==> src/rtl/array_wr_pkg.sv <==
`default_nettype none
// ---------------------------------------------------------------------------
// array_wr_pkg : shared constants and round-robin pointer type for array_wr_arb4
// Revision: 1.0
// ---------------------------------------------------------------------------
package array_wr_pkg;

  localparam int NCLIENT       = 4;
  localparam int DEF_ADDRBIT   = 9;
  localparam int DEF_WIDTH     = 32;
  localparam int DEF_FIFODEPTH = 2;
  localparam int DEF_CNTBIT    = 3;

  // Client n is encoded as n-1 so the 2-bit pointer wraps 4 -> 1 for free.
  typedef enum logic [1:0] {
    RR_C1 = 2'd0,
    RR_C2 = 2'd1,
    RR_C3 = 2'd2,
    RR_C4 = 2'd3
  } rr_ptr_e;

  function automatic rr_ptr_e rr_next(input rr_ptr_e p);
    return rr_ptr_e'(p + 2'd1);
  endfunction

endpackage
`default_nettype wire

==> src/rtl/array_wr_fifo.sv <==
`default_nettype none
// ---------------------------------------------------------------------------
// array_wr_fifo : per-client in-order {addr,data} queue, FIFODEPTH entries
// Revision: 1.0
// ---------------------------------------------------------------------------
module array_wr_fifo
  import array_wr_pkg::*;
#(
  parameter int ADDRBIT   = DEF_ADDRBIT,
  parameter int WIDTH     = DEF_WIDTH,
  parameter int FIFODEPTH = DEF_FIFODEPTH,
  parameter int CNTBIT    = DEF_CNTBIT
) (
  input  logic                     rst_,
  input  logic                     wclk,
  input  logic                     push,
  input  logic                     pop,
  input  logic [ADDRBIT+WIDTH-1:0] din,
  output logic [ADDRBIT+WIDTH-1:0] head,
  output logic [CNTBIT-1:0]        cnt,
  output logic                     full,
  output logic                     empty
);

  localparam int DW     = ADDRBIT + WIDTH;
  localparam int PTRBIT = $clog2(FIFODEPTH);
  localparam logic [PTRBIT-1:0] LAST = PTRBIT'(FIFODEPTH - 1);

  logic [DW-1:0]     mem_q [FIFODEPTH];
  logic [DW-1:0]     mem_d [FIFODEPTH];
  logic [PTRBIT-1:0] wr_ptr_q, wr_ptr_d;
  logic [PTRBIT-1:0] rd_ptr_q, rd_ptr_d;
  logic [CNTBIT-1:0] cnt_q, cnt_d;
  logic              push_ok, pop_ok;

  assign full    = (cnt_q == CNTBIT'(FIFODEPTH));
  assign empty   = (cnt_q == '0);
  assign push_ok = push & ~full;
  assign pop_ok  = pop & ~empty;
  assign head    = mem_q[rd_ptr_q];
  assign cnt     = cnt_q;

  always_comb begin
    mem_d    = mem_q;
    wr_ptr_d = wr_ptr_q;
    rd_ptr_d = rd_ptr_q;
    cnt_d    = cnt_q;
    if (push_ok) begin
      mem_d[wr_ptr_q] = din;
      wr_ptr_d        = (wr_ptr_q == LAST) ? '0 : wr_ptr_q + 1'b1;
    end
    if (pop_ok) begin
      rd_ptr_d = (rd_ptr_q == LAST) ? '0 : rd_ptr_q + 1'b1;
    end
    // Simultaneous push and pop leaves the occupancy unchanged.
    case ({push_ok, pop_ok})
      2'b10:   cnt_d = cnt_q + 1'b1;
      2'b01:   cnt_d = cnt_q - 1'b1;
      default: cnt_d = cnt_q;
    endcase
  end

  always_ff @(posedge wclk or negedge rst_) begin
    if (!rst_) begin
      for (int i = 0; i < FIFODEPTH; i++) mem_q[i] <= '0;
      wr_ptr_q <= '0;
      rd_ptr_q <= '0;
      cnt_q    <= '0;
    end else begin
      mem_q    <= mem_d;
      wr_ptr_q <= wr_ptr_d;
      rd_ptr_q <= rd_ptr_d;
      cnt_q    <= cnt_d;
    end
  end

`ifndef SYNTHESIS
  a_no_overflow:  assert property (@(posedge wclk) disable iff (!rst_) cnt_q <= CNTBIT'(FIFODEPTH));
  a_no_overpush:  assert property (@(posedge wclk) disable iff (!rst_) !(push && full));
  a_no_underflow: assert property (@(posedge wclk) disable iff (!rst_) !(pop && empty));
`endif

endmodule
`default_nettype wire

==> src/rtl/array_wr_arb4.sv <==
`default_nettype none
// ---------------------------------------------------------------------------
// array_wr_arb4 : four-client round-robin serialiser onto a single array write port
// Revision: 1.0
// ---------------------------------------------------------------------------
module array_wr_arb4
  import array_wr_pkg::*;
#(
  parameter int ADDRBIT   = DEF_ADDRBIT,
  parameter int WIDTH     = DEF_WIDTH,
  parameter int FIFODEPTH = DEF_FIFODEPTH,
  parameter int CNTBIT    = DEF_CNTBIT
) (
  input  logic               rst_,
  input  logic               wclk,
  input  logic               vld1,
  input  logic               vld2,
  input  logic               vld3,
  input  logic               vld4,
  input  logic [ADDRBIT-1:0] adr1,
  input  logic [ADDRBIT-1:0] adr2,
  input  logic [ADDRBIT-1:0] adr3,
  input  logic [ADDRBIT-1:0] adr4,
  input  logic [WIDTH-1:0]   dat1,
  input  logic [WIDTH-1:0]   dat2,
  input  logic [WIDTH-1:0]   dat3,
  input  logic [WIDTH-1:0]   dat4,
  output logic               rdy1,
  output logic               rdy2,
  output logic               rdy3,
  output logic               rdy4,
  output logic [ADDRBIT-1:0] wa,
  output logic               we,
  output logic [WIDTH-1:0]   di,
  output logic [CNTBIT-1:0]  cnt1,
  output logic [CNTBIT-1:0]  cnt2,
  output logic [CNTBIT-1:0]  cnt3,
  output logic [CNTBIT-1:0]  cnt4,
  output logic               busy
);

  localparam int DW = ADDRBIT + WIDTH;

  logic [NCLIENT-1:0] vld, push, pop, full, empty;
  logic [DW-1:0]      din  [NCLIENT];
  logic [DW-1:0]      head [NCLIENT];
  logic [CNTBIT-1:0]  cnt  [NCLIENT];

  assign vld    = {vld4, vld3, vld2, vld1};
  assign din[0] = {adr1, dat1};
  assign din[1] = {adr2, dat2};
  assign din[2] = {adr3, dat3};
  assign din[3] = {adr4, dat4};

  // Ready depends on occupancy only, so a full FIFO never takes a push in its pop cycle.
  assign rdy1 = ~full[0];
  assign rdy2 = ~full[1];
  assign rdy3 = ~full[2];
  assign rdy4 = ~full[3];
  assign cnt1 = cnt[0];
  assign cnt2 = cnt[1];
  assign cnt3 = cnt[2];
  assign cnt4 = cnt[3];

  generate
    for (genvar i = 0; i < NCLIENT; i++) begin : g_fifo
      assign push[i] = vld[i] & ~full[i];
      array_wr_fifo #(
        .ADDRBIT  (ADDRBIT),
        .WIDTH    (WIDTH),
        .FIFODEPTH(FIFODEPTH),
        .CNTBIT   (CNTBIT)
      ) u_fifo (
        .rst_ (rst_),
        .wclk (wclk),
        .push (push[i]),
        .pop  (pop[i]),
        .din  (din[i]),
        .head (head[i]),
        .cnt  (cnt[i]),
        .full (full[i]),
        .empty(empty[i])
      );
    end
  endgenerate

  rr_ptr_e            ptr_q, ptr_d;
  logic               we_q, we_d;
  logic [ADDRBIT-1:0] wa_q, wa_d;
  logic [WIDTH-1:0]   di_q, di_d;
  logic               gnt_vld;
  logic [1:0]         gnt_idx;
  logic [1:0]         scan_idx;

  // First non-empty FIFO at or after the pointer, wrapping through the 2-bit index.
  always_comb begin
    gnt_vld  = 1'b0;
    gnt_idx  = ptr_q;
    scan_idx = '0;
    for (int k = 0; k < NCLIENT; k++) begin
      scan_idx = ptr_q + 2'(k);
      if (!gnt_vld && !empty[scan_idx]) begin
        gnt_vld = 1'b1;
        gnt_idx = scan_idx;
      end
    end
  end

  assign pop = gnt_vld ? (NCLIENT'(1) << gnt_idx) : '0;

  always_comb begin
    we_d  = gnt_vld;
    wa_d  = wa_q;
    di_d  = di_q;
    ptr_d = ptr_q;
    if (gnt_vld) begin
      {wa_d, di_d} = head[gnt_idx];
      ptr_d        = rr_next(rr_ptr_e'(gnt_idx));
    end
  end

  always_ff @(posedge wclk or negedge rst_) begin
    if (!rst_) begin
      ptr_q <= RR_C1;
      we_q  <= 1'b0;
      wa_q  <= '0;
      di_q  <= '0;
    end else begin
      ptr_q <= ptr_d;
      we_q  <= we_d;
      wa_q  <= wa_d;
      di_q  <= di_d;
    end
  end

  assign we   = we_q;
  assign wa   = wa_q;
  assign di   = di_q;
  assign busy = ~&empty | we_q;

endmodule
`default_nettype wire

==> config.mk <==
export PLATFORM = ihp-sg13g2
export DESIGN_NAME = array_wr_arb4
export DESIGN_NICKNAME = d
export VERILOG_FILES = /design/src/rtl/array_wr_pkg.sv /design/src/rtl/array_wr_fifo.sv /design/src/rtl/array_wr_arb4.sv
export SDC_FILE = /design/constraint.sdc
export NUM_CORES = 1
export LEC_CHECK = 0
export ABC_AREA = 1
export BUFFER_PORTS_ARGS = -buffer_cell sg13g2_buf_1
export CAP_MARGIN = 20
export CORE_MARGIN = 22
export CORE_UTILIZATION = 43
export CTS_CLUSTER_SIZE = 7
export DETAILED_ROUTE_END_ITERATION = 8
export PLACE_DENSITY = 0.59
export SYNTH_ARGS = -nofsm -noshare
export SYNTH_HDL_FRONTEND = slang
export SYNTH_SLANG_ARGS = --single-unit
==> constraint.sdc <==
create_clock -name wclk -period 2.11 [get_ports wclk]
set_input_delay 0.3165 -clock wclk [delete_from_list [all_inputs] [get_ports wclk]]
set_output_delay 0.3165 -clock wclk [all_outputs]
set_load 0.05 [all_outputs]
==> impl_metrics.env, run 1 <==
export IMPL_die_h_microns=329.3
export IMPL_grtUsageTotal_pct=10.05
export IMPL_setup_worst_path_end_class="register"
export IMPL_arrival_ns=2.14
export IMPL_finalCritPeriodShare_pct=93.68
export IMPL_dp_hpwl_microns=69490
export IMPL_drv_cap=0
export IMPL_crit_family="simple AND/OR/NAND/NOR gates"
export IMPL_drv_slew=0
export IMPL_p_comb_share_pct=35.9
export IMPL_drt_iter0_markers=794
export IMPL_wirelength_microns=84610
export IMPL_num_io_pins=229
export IMPL_wire_per_inst_microns=32.48
export IMPL_synth_seq_area_share_pct=54.87
export IMPL_worstSetupPathType="register to register"
export IMPL_p_switching_w=0.01170
export IMPL_grt_max_degree=9
export IMPL_power_density_nw_per_um2=897.6
export IMPL_path_max_fanout=7
export IMPL_io_buffers=228
export IMPL_crit_buf_inv=3
export IMPL_synthDistinctLibCells=23
export IMPL_hp_class="input pin to register"
export IMPL_synth_fp_nets=2308
export IMPL_maxSlewHeadroom_pct=83.48
export IMPL_grt_pass1_wl_microns=122900
export IMPL_clk_transition_reported_paths_ns=0.02
export IMPL_cts_made_buffers=65
export IMPL_design_core_area_sq_um=80830
export IMPL_synth_warnings=1
export IMPL_fin_nets=2777
export IMPL_numPlacedInstances=2531
export IMPL_stdcell_area_sq_um=40460
export IMPL_grt_ovfl_total=0
export IMPL_outcome="finished, final reports clean"
export IMPL_p_leak_nw=2764
export IMPL_clock_path_buffers=3
export IMPL_skew_ns=0.007555
export IMPL_cp_slowest_stage_delay_ns=0.27
export IMPL_num_tap_cells=0
export IMPL_start_kind="register"
export IMPL_crit_top_cell="nand2_2"
export IMPL_antenna_left=0
export IMPL_drc=0
export IMPL_max_freq_mhz=505.9
export IMPL_synth_seq_cells=392
export IMPL_placed_area_sq_um=37430
export IMPL_vdd_drop_max_uv=37250
export IMPL_vias_per_cell=6.052
export IMPL_dieArea_sq_um=108400
export IMPL_start_util_pct=43.30
export IMPL_syn_area_sq_um=35000
export IMPL_final_layout_size_suffix_gt1_share_pct=10.10
export IMPL_drv_fanout=0
export IMPL_fin_crit_ns=1.977
export IMPL_syn_to_final_growth_pct=15.62
export IMPL_cts_tree="done"
export IMPL_syn_inst=2138
export IMPL_tns_ns=0
export IMPL_grt_pass1_vias=16440
export IMPL_die_w_microns=329.3
export IMPL_final_cell_count_no_fill=2605
export IMPL_internal_power_w=0.02462
export IMPL_seq_power_share_pct=45.5
export IMPL_pwr_share_clk_pct=18.6
export IMPL_num_vias=15770
export IMPL_clock_latency_ns=0.29
export IMPL_hold_buffers=0
export IMPL_avgSynthCellArea_sq_um=16.37
export IMPL_antenna_found_initial=0
export IMPL_swShare_pct=32.20
export IMPL_n_antenna_cell=0
export IMPL_postLayoutCoreUtil_pct=50.06
export IMPL_htreeDepth=3
export IMPL_cts_sinks=392
export IMPL_crit_chain="xnor2_1 > inv_2 > nand3_1 > nand2_2 > nor2_2 > nand3_1 > nand2b_1 > nand2_2 > buf_1 > nand2_2 > buf_2 > o21ai_1 > nor2_1 > nor2_1"
export IMPL_rows=75
export IMPL_worstPathRequired_ns=2.27
export IMPL_worst_pin_slew_ns=0.4143
export IMPL_place_gp_congestion=0.5319
export IMPL_hold_viol=0
export IMPL_setup_viol=0
export IMPL_crit_slowest_cell="o21ai_1"
export IMPL_firstDrtPassIters=4
export IMPL_clockRootBuffer="buf_16"
[power groups by stage]
stage | logic (W) | clock network (W) | registers, W
after detailed placement | 0.0129 | 0 | 0.0166
after global placement | 0.0127 | 0 | 0.0165
after floorplan | 0.00927 | 0 | 0.0168
after global routing | 0.0143 | 0.00704 | 0.0168
final | 0.0130 | 0.00676 | 0.0165
after CTS | 0.0129 | 0.00678 | 0.0165
[cell families after synthesis]
family | share of synthesized area [%]
xor+xnor | 0.7051
simple gates | 21.05
flops | 54.87
compound gates | 12.70
mux | 2.748
buf+inv | 7.927
[stage by stage]
step	total power, W	worst slack [ns]	hold WS (ns)
6_report	0.03632	0.1334	0.2174
2_1_floorplan	0.02610	0.3227	0.2657
3_3_place_gp	0.02924	0.07692	0.2753
3_5_place_dp	0.02945	-0.003984	0.2787
5_1_grt	0.03811	-0.02088	0.1777
4_1_cts	0.03625	0.08869	0.1697
[routing by layer]
metal	track usage [%]	up-vias	routed length, microns
Metal4	0.1227	2	1947
Metal2	23.40	7353	42710
Metal3	17.25	252	39940
Metal5	0	-	2
Metal1	-	8159	-
[registers in the layout (all words and copies together), names as in the netlist]
name,cells
g_fifo.u_fifo.mem_q,328
g_fifo.u_fifo.cnt,12
g_fifo.u_fifo.wr_ptr_q,4
di,32
we,1
ptr_q,2
g_fifo.u_fifo.rd_ptr_q,4
wa,9
[cell type report]
type	instances	area [sq um]
multi-input combinational	1410	13020
inverter	188	1040
fill	4711	40370
clock buffer	65	2948
timing repair buffer	550	4253
sequential	392	19200
[cells in the final DEF (no fill, tap or decap)]
| master | synthesis | layout |
|---|---|---|
| nor2_1 | 55 | 55 |
| buf_16 | 10 | 65 |
| o21ai_1 | 486 | 486 |
| nand2_2 | 20 | 20 |
| a21oi_1 | 4 | 4 |
| buf_4 | 9 | 11 |
| mux2_1 | 53 | 53 |
| nor2b_2 | 1 | 1 |
| buf_1 | 115 | 503 |
| inv_2 | 3 | 3 |
| inv_1 | 183 | 183 |
| nand2b_2 | 40 | 40 |
| and2_1 | 4 | 4 |
| nor2_2 | 85 | 85 |
| xnor2_1 | 17 | 17 |
| dfrbpq_1 | 392 | 392 |
| inv_4 | 2 | 2 |
| nor2b_1 | 1 | 1 |
| nand3_1 | 135 | 135 |
| buf_2 | 1 | 28 |
| buf_8 | 13 | 8 |
| nand2_1 | 362 | 362 |
| nand2b_1 | 147 | 147 |
[what timing repair did]
item,4_1_cts,5_1_grt
hold endpoints to repair,0,0
resized for setup,0,5
gates cloned,0,0
setup buffers,1,8
pin swaps,2,3
endpoints found under the setup margin,1,21
[tightest hold or removal path, stage by stage]
cell and delay (ns):
buf_1 0.05, inv_1 0.04, o21ai_1 0.06
[worst paths after layout]
kind	start	to	slack, ns	depth (start not counted)
min in group asynchronous	rst_	g_fifo[3].u_fifo.mem_q[70]	0.35	1
max	ptr_q[0]	di[4]	0.13	14
max in group asynchronous	rst_	di[1]	0.76	5
max reg2reg	ptr_q[0]	di[4]	0.13	14
min	dat3[22]	g_fifo[2].u_fifo.mem_q[22]	0.22	3
min reg2reg	g_fifo[3].u_fifo.mem_q[4]	g_fifo[3].u_fifo.mem_q[4]	0.28	2
[cell usage after synthesis]
library cell	count	share of area, %
buf_4	9	0.37
buf_1	115	2.4
nor2_2	85	2.6
a21oi_1	4	0.10
xnor2_1	17	0.71
dfrbpq_1	392	55
mux2_1	53	2.7
buf_8	13	0.88
nand2_2	20	0.62
nand3_1	135	3.5
and2_1	4	0.10
buf_2	1	0.026
nand2_1	362	7.5
nand2b_2	40	1.7
nor2b_2	1	0.036
nor2_1	55	1.1
buf_16	10	1.3
inv_2	3	0.062
nand2b_1	147	3.8
nor2b_1	1	0.026
inv_1	183	2.8
o21ai_1	486	13
inv_4	2	0.062
No activity file was read; power rests on OpenSTA's default activity.
==> run 2: changes to the inputs <==
- ABC_AREA: 1 -> not set
==> impl_metrics.env, run 2 <==
export IMPL_yosys_area_top_type_share_pct=57.71
export IMPL_postCtsSetupBuffers=0
export IMPL_maxSlewHeadroom_pct=78.18
export IMPL_p_leak_nw=2688
export IMPL_die_h_microns=322.2
export IMPL_reg2reg_from="g_fifo[0].u_fifo.cnt[1]"
export IMPL_dp_hpwl_microns=58010
export IMPL_n_antenna_cell=0
export IMPL_num_vias=12020
export IMPL_clk_transition_reported_paths_ns=0.02
export IMPL_drv_slew=0
export IMPL_yosys_area_top_type="dfrbpq_1"
export IMPL_worstSetupPathType="register to output port"
export IMPL_placed_area_sq_um=35400
export IMPL_antenna_found_initial=0
export IMPL_fin_crit_ns=1.918
export IMPL_htreeDepth=3
export IMPL_antenna_left=0
export IMPL_hp_class="input pin to register"
export IMPL_setup_worst_path_end_class="output port"
export IMPL_synthDistinctLibCells=36
export IMPL_fillers=4101
export IMPL_synth_seq_area_share_pct=57.71
export IMPL_r2r_end="di[6]"
export IMPL_clockRootBuffer="buf_16"
export IMPL_syn_inst=1370
export IMPL_dieArea_sq_um=103800
export IMPL_seq_power_share_pct=49.4
export IMPL_final_layout_size_suffix_gt1_share_pct=6.937
export IMPL_tns_ns=0
export IMPL_wirelength_microns=72520
export IMPL_synth_fp_nets=1540
export IMPL_start_kind="register"
export IMPL_internal_power_w=0.02512
export IMPL_netlist_top_cells_count="493 x mux2_1, 392 x dfrbpq_1, 92 x a22oi_1"
export IMPL_synth_warnings=1
export IMPL_drt_iter0_markers=597
export IMPL_worst_pin_slew_ns=0.5472
export IMPL_hold_buffers=0
export IMPL_grt_pass1_vias=13210
export IMPL_start_util_pct=43.40
export IMPL_syn_to_final_growth_pct=15.22
export IMPL_synthTopCellsByArea="dfrbpq_1 58%, mux2_1 27%, a22oi_1 3.0%, a221oi_1 1.9%, a21o_1 1.1%"
export IMPL_num_tap_cells=0
export IMPL_fin_nets=1945
export IMPL_hp_start="dat4[23]"
export IMPL_place_gp_congestion=0.5312
export IMPL_drv_cap=0
export IMPL_grtUsageTotal_pct=8.986
export IMPL_power_density_nw_per_um2=885.9
export IMPL_max_freq_mhz=521.3
export IMPL_most_common_layout_cells="493 x mux2_1, 413 x buf_1, 392 x dfrbpq_1"
export IMPL_multi_input_area_sq_um=12430
export IMPL_cts_sinks=392
export IMPL_clock_path_buffers=3
export IMPL_finalCritPeriodShare_pct=90.92
export IMPL_outcome="finished, final reports clean"
export IMPL_arrival_ns=1.60
export IMPL_cts_tree="done"
export IMPL_hold_viol=0
export IMPL_r2r_slack_ns=0.25
export IMPL_stdcell_area_sq_um=38340
export IMPL_r2r_cells=9
export IMPL_pwr_share_clk_pct=19.8
export IMPL_skew_ns=0.008510
export IMPL_swShare_pct=26.04
export IMPL_postLayoutCoreUtil_pct=50.00
export IMPL_largest_register_ffs=328
export IMPL_grt_pass1_wl_microns=105000
export IMPL_cts_repair_resized=0
export IMPL_io_buffers=228
export IMPL_grt_ovfl_total=0
export IMPL_cts_made_buffers=65
export IMPL_rsz0062_at_grt="no"
export IMPL_syn_area_sq_um=33280
export IMPL_vias_per_cell=6.779
export IMPL_synth_seq_cells=392
export IMPL_critPathLaunch="g_fifo[2].u_fifo.cnt[1]"
export IMPL_drc=0
export IMPL_grt_max_degree=9
export IMPL_path_max_fanout=8
export IMPL_yosysMostFrequentCell="mux2_1"
export IMPL_regArea_sq_um=19200
export IMPL_regMostFlops="g_fifo.u_fifo.mem_q"
export IMPL_vdd_drop_max_uv=24170
export IMPL_crit_end="busy"
export IMPL_firstDrtPassIters=4
export IMPL_p_switching_w=0.008846
export IMPL_avgSynthCellArea_sq_um=24.29
export IMPL_ys_flop_type="dfrbpq_1"
export IMPL_die_w_microns=322.2
export IMPL_design_core_area_sq_um=76690
export IMPL_num_io_pins=229
export IMPL_clock_latency_ns=0.28
export IMPL_drv_fanout=0
export IMPL_p_comb_share_pct=30.8
export IMPL_rows=73
export IMPL_setup_viol=0
export IMPL_wire_per_inst_microns=40.90
export IMPL_mostFrequentLayoutCell="mux2_1"
export IMPL_worstPathRequired_ns=1.79
-- run 2: final cells by class --
type,instances,share of cell area (%)
sequential,392,50.08
clock buffer,65,7.689
inverter,50,0.7287
multi-input combinational,807,32.41
timing repair buffer,459,9.085
-- run 2: power groups by stage --
| stage | Combinational [W] | Sequential (W) | Clock (W) |
|---|---|---|---|
| 2_1_floorplan | 0.00751 | 0.0171 | 0 |
| 3_3_place_gp | 0.0104 | 0.0168 | 0 |
| 3_5_place_dp | 0.0105 | 0.0169 | 0 |
| 4_1_cts | 0.0105 | 0.0168 | 0.00677 |
| 5_1_grt | 0.0113 | 0.0171 | 0.00703 |
| 6_report | 0.0104 | 0.0168 | 0.00673 |
-- run 2: worst max-delay path: stages (launching register included) --
cell and delay [ns]:
dfrbpq_1 0.23, nor3_1 0.32, nand4_1 0.29, buf_2 0.18
or2_1 0.17, buf_8 0.11
-- run 2: kinds of logic after synthesis --
| logic type | count (synthesis) | synth area share, % |
|---|---|---|
| AOI/OAI and AO/OA | 206 | 7.132 |
| and+or+nand+nor | 86 | 2.350 |
| xor gates and xnor gates | 21 | 0.9160 |
| muxes | 494 | 26.94 |
| DFF | 392 | 57.71 |
| buffers and inverters | 171 | 4.951 |
-- run 2: through the flow --
step | power, W | setup slack, ns | std cells | hold slack [ns]
2_1_floorplan | 0.02458 | 0.5308 | 1370 | 0.2660
3_3_place_gp | 0.02721 | 0.3360 | 1708 | 0.2786
3_5_place_dp | 0.02736 | 0.3229 | 1708 | 0.2908
4_1_cts | 0.03413 | 0.1646 | 1773 | 0.1824
5_1_grt | 0.03542 | 0.05550 | 1773 | 0.1813
6_report | 0.03397 | 0.1916 | 1773 | 0.2364
-- run 2: worst min-delay path by stage --
stage / end / depth (start not counted)
floorplan: g_fifo[0].u_fifo.wr_ptr_q / 1
global placement: g_fifo[0].u_fifo.wr_ptr_q / 1
detailed placement: g_fifo[0].u_fifo.wr_ptr_q / 1
CTS: g_fifo[1].u_fifo.mem_q[55] / 2
global route: g_fifo[1].u_fifo.mem_q[55] / 2
finish: g_fifo[3].u_fifo.mem_q[64] / 2
-- run 2: routing by layer --
metal   wire length, microns  GRT usage, %  vias up
Metal3                 33010         14.63      189
Metal1                     -             -     6108
Metal4                  1341       0.02882        0
Metal5                     0             0        -
Metal2                 38170         22.02     5723
==> run 3: changes to the inputs <==
--- a/config.mk
+++ b/config.mk
@@ -17 +17,2 @@
 export SYNTH_SLANG_ARGS = --single-unit
+export TNS_END_PERCENT = 100
==> constraint.sdc (replaced) <==
create_clock -name wclk -period 2.11 [get_ports wclk]
set_input_delay 0.1055 -clock wclk [delete_from_list [all_inputs] [get_ports wclk]]
set_output_delay 0.1055 -clock wclk [all_outputs]
set_load 0.05 [all_outputs]
==> impl_metrics.env, run 3 (synthesis results as in run 2) <==
export IMPL_postLayoutCoreUtil_pct=51.75
export IMPL_fin_nets=2019
export IMPL_vdd_drop_max_uv=17780
export IMPL_crit_chain="nor3_2 > nand4_1 > buf_2 > buf_1 > or2_1 > buf_8"
export IMPL_r2r_slack_ns=0.26
export IMPL_finalCritPeriodShare_pct=89.69
export IMPL_fin_crit_ns=1.893
export IMPL_hp_class="input pin to register"
export IMPL_worstSetupPathType="register to output port"
export IMPL_arrival_ns=1.79
export IMPL_antenna_found_initial=0
export IMPL_grt_max_degree=9
export IMPL_dieArea_sq_um=103800
export IMPL_vias_per_cell=6.642
export IMPL_place_gp_congestion=0.5287
export IMPL_reg2reg_from="g_fifo[0].u_fifo.cnt[1]"
export IMPL_grt_ovfl_total=0
export IMPL_worst_pin_slew_ns=0.5457
export IMPL_power_density_nw_per_um2=856.5
export IMPL_p_leak_nw=2630
export IMPL_clock_path_buffers=3
export IMPL_crit_family="simple AND/OR/NAND/NOR gates"
export IMPL_syn_to_final_growth_pct=19.26
export IMPL_drv_cap=0
export IMPL_die_w_microns=322.2
export IMPL_holdPathEnd="g_fifo[2].u_fifo.mem_q[10]"
export IMPL_drt_iter0_markers=623
export IMPL_worstPathRequired_ns=2.00
export IMPL_max_freq_mhz=528.4
export IMPL_grtUsageTotal_pct=8.965
export IMPL_drc=0
export IMPL_n_antenna_cell=0
export IMPL_outcome="finished, final reports clean"
export IMPL_drv_slew=0
export IMPL_io_buffers=228
export IMPL_clk_transition_reported_paths_ns=0.02
export IMPL_hp_start="dat3[10]"
export IMPL_tns_ns=0
export IMPL_mostFrequentLayoutCell="mux2_1"
export IMPL_rsz0062_at_grt="no"
export IMPL_dp_hpwl_microns=57580
export IMPL_postCtsSetupBuffers=0
export IMPL_htreeDepth=3
export IMPL_final_layout_size_suffix_gt1_share_pct=6.064
export IMPL_internal_power_w=0.02519
export IMPL_most_common_layout_cells="493 x mux2_1, 410 x buf_1, 392 x dfrbpq_1"
export IMPL_die_h_microns=322.2
export IMPL_grt_pass1_wl_microns=105700
export IMPL_p_comb_share_pct=30.9
export IMPL_crit_slowest_cell="nand4_1"
export IMPL_num_vias=12270
export IMPL_start_kind="register"
export IMPL_start_util_pct=43.40
export IMPL_num_tap_cells=0
export IMPL_skew_ns=0.008282
export IMPL_crit_buf_inv=3
export IMPL_largest_register_ffs=328
export IMPL_swShare_pct=25.88
export IMPL_p_switching_w=0.008797
export IMPL_regMostFlops="g_fifo.u_fifo.mem_q"
export IMPL_setup_viol=0
export IMPL_cts_tree="done"
export IMPL_r2r_end="g_fifo[1].u_fifo.cnt[1]"
export IMPL_cts_made_buffers=65
export IMPL_r2r_cells=7
export IMPL_clockRootBuffer="buf_16"
export IMPL_path_max_fanout=8
export IMPL_clock_latency_ns=0.29
export IMPL_setup_worst_path_end_class="output port"
export IMPL_firstDrtPassIters=5
export IMPL_grt_pass1_vias=13700
export IMPL_hold_viol=0
export IMPL_drv_fanout=0
export IMPL_wire_per_inst_microns=39.12
export IMPL_cts_sinks=392
export IMPL_num_io_pins=229
export IMPL_cp_slowest_stage_delay_ns=0.30
export IMPL_design_core_area_sq_um=76690
export IMPL_wirelength_microns=72250
export IMPL_min_path_cells=2
export IMPL_pwr_share_clk_pct=19.7
export IMPL_antenna_left=0
export IMPL_seq_power_share_pct=49.4
export IMPL_rows=73
export IMPL_maxSlewHeadroom_pct=78.24
[run 3: cell types whose count changed in the layout (fill, tap and decap cells not counted)]
| cell | before | now |
|---|---|---|
| nor3_1 | 8 | 7 |
| buf_2 | 40 | 27 |
| buf_1 | 413 | 410 |
| buf_8 | 4 | 5 |
| dlygate4sd3_1 | 0 | 89 |
| nor3_2 | 3 | 4 |
[run 3: power groups by stage]
stage	Clock (W)	Combinational (W)	Sequential [W]
after floorplan	0	0.00751	0.0171
after global placement	0	0.0103	0.0168
after detailed placement	0	0.0104	0.0169
after CTS	0.00675	0.0106	0.0168
after global routing	0.00701	0.0114	0.0171
final	0.00670	0.0105	0.0168
[run 3: timing repair]
| item | in CTS | in global routing |
|---|---|---|
| gates resized for setup | 0 | 1 |
| hold buffers | 89 | 0 |
| endpoints found under the setup margin | 0 | 1 |
| hold endpoints to repair | 160 | 0 |
[run 3: stage by stage]
| step | hold slack, ns | power [W] | instances | setup slack, ns | cell area, sq um |
|---|---|---|---|---|---|
| after detailed placement | 0.2879 | 0.02729 | 1693 | 0.2873 | 35280 |
| after global placement | 0.2821 | 0.02713 | 1693 | 0.3460 | 35280 |
| after floorplan | 0.2025 | 0.02458 | 1370 | 0.5308 | 33280 |
| final | 0.03314 | 0.03399 | 1847 | 0.2175 | 39690 |
| after global routing | 0.0006353 | 0.03547 | 1847 | 0.06014 | 39690 |
| after CTS | 0.0003468 | 0.03415 | 1847 | 0.09316 | 39680 |
[run 3: worst max-delay path by stage]
stage	from	end	slack (ns)	depth (start not counted)
after floorplan	g_fifo[0].u_fifo.cnt[0]	g_fifo[0].u_fifo.mem_q[10]	0.53	9
after global placement	g_fifo[3].u_fifo.cnt[0]	di[28]	0.35	9
after detailed placement	g_fifo[0].u_fifo.cnt[1]	g_fifo[1].u_fifo.cnt[1]	0.29	7
after CTS	g_fifo[2].u_fifo.cnt[1]	busy	0.09	6
after global routing	g_fifo[0].u_fifo.cnt[1]	busy	0.06	6
final	g_fifo[0].u_fifo.cnt[1]	busy	0.22	6
[run 3: layout make-up]
type	instances	area, sq um
timing repair buffer	533	4821
sequential	392	19200
multi-input combinational	807	12440
clock buffer	65	2948
fill	4017	37000
inverter	50	279.4
[run 3: layer usage]
metal	vias up	global-route usage (%)	wire length (microns)
Metal4	0	0.04528	1071
Metal3	172	14.77	33120
Metal1	6248	-	-
Metal5	-	0	0
Metal2	5848	21.72	38060
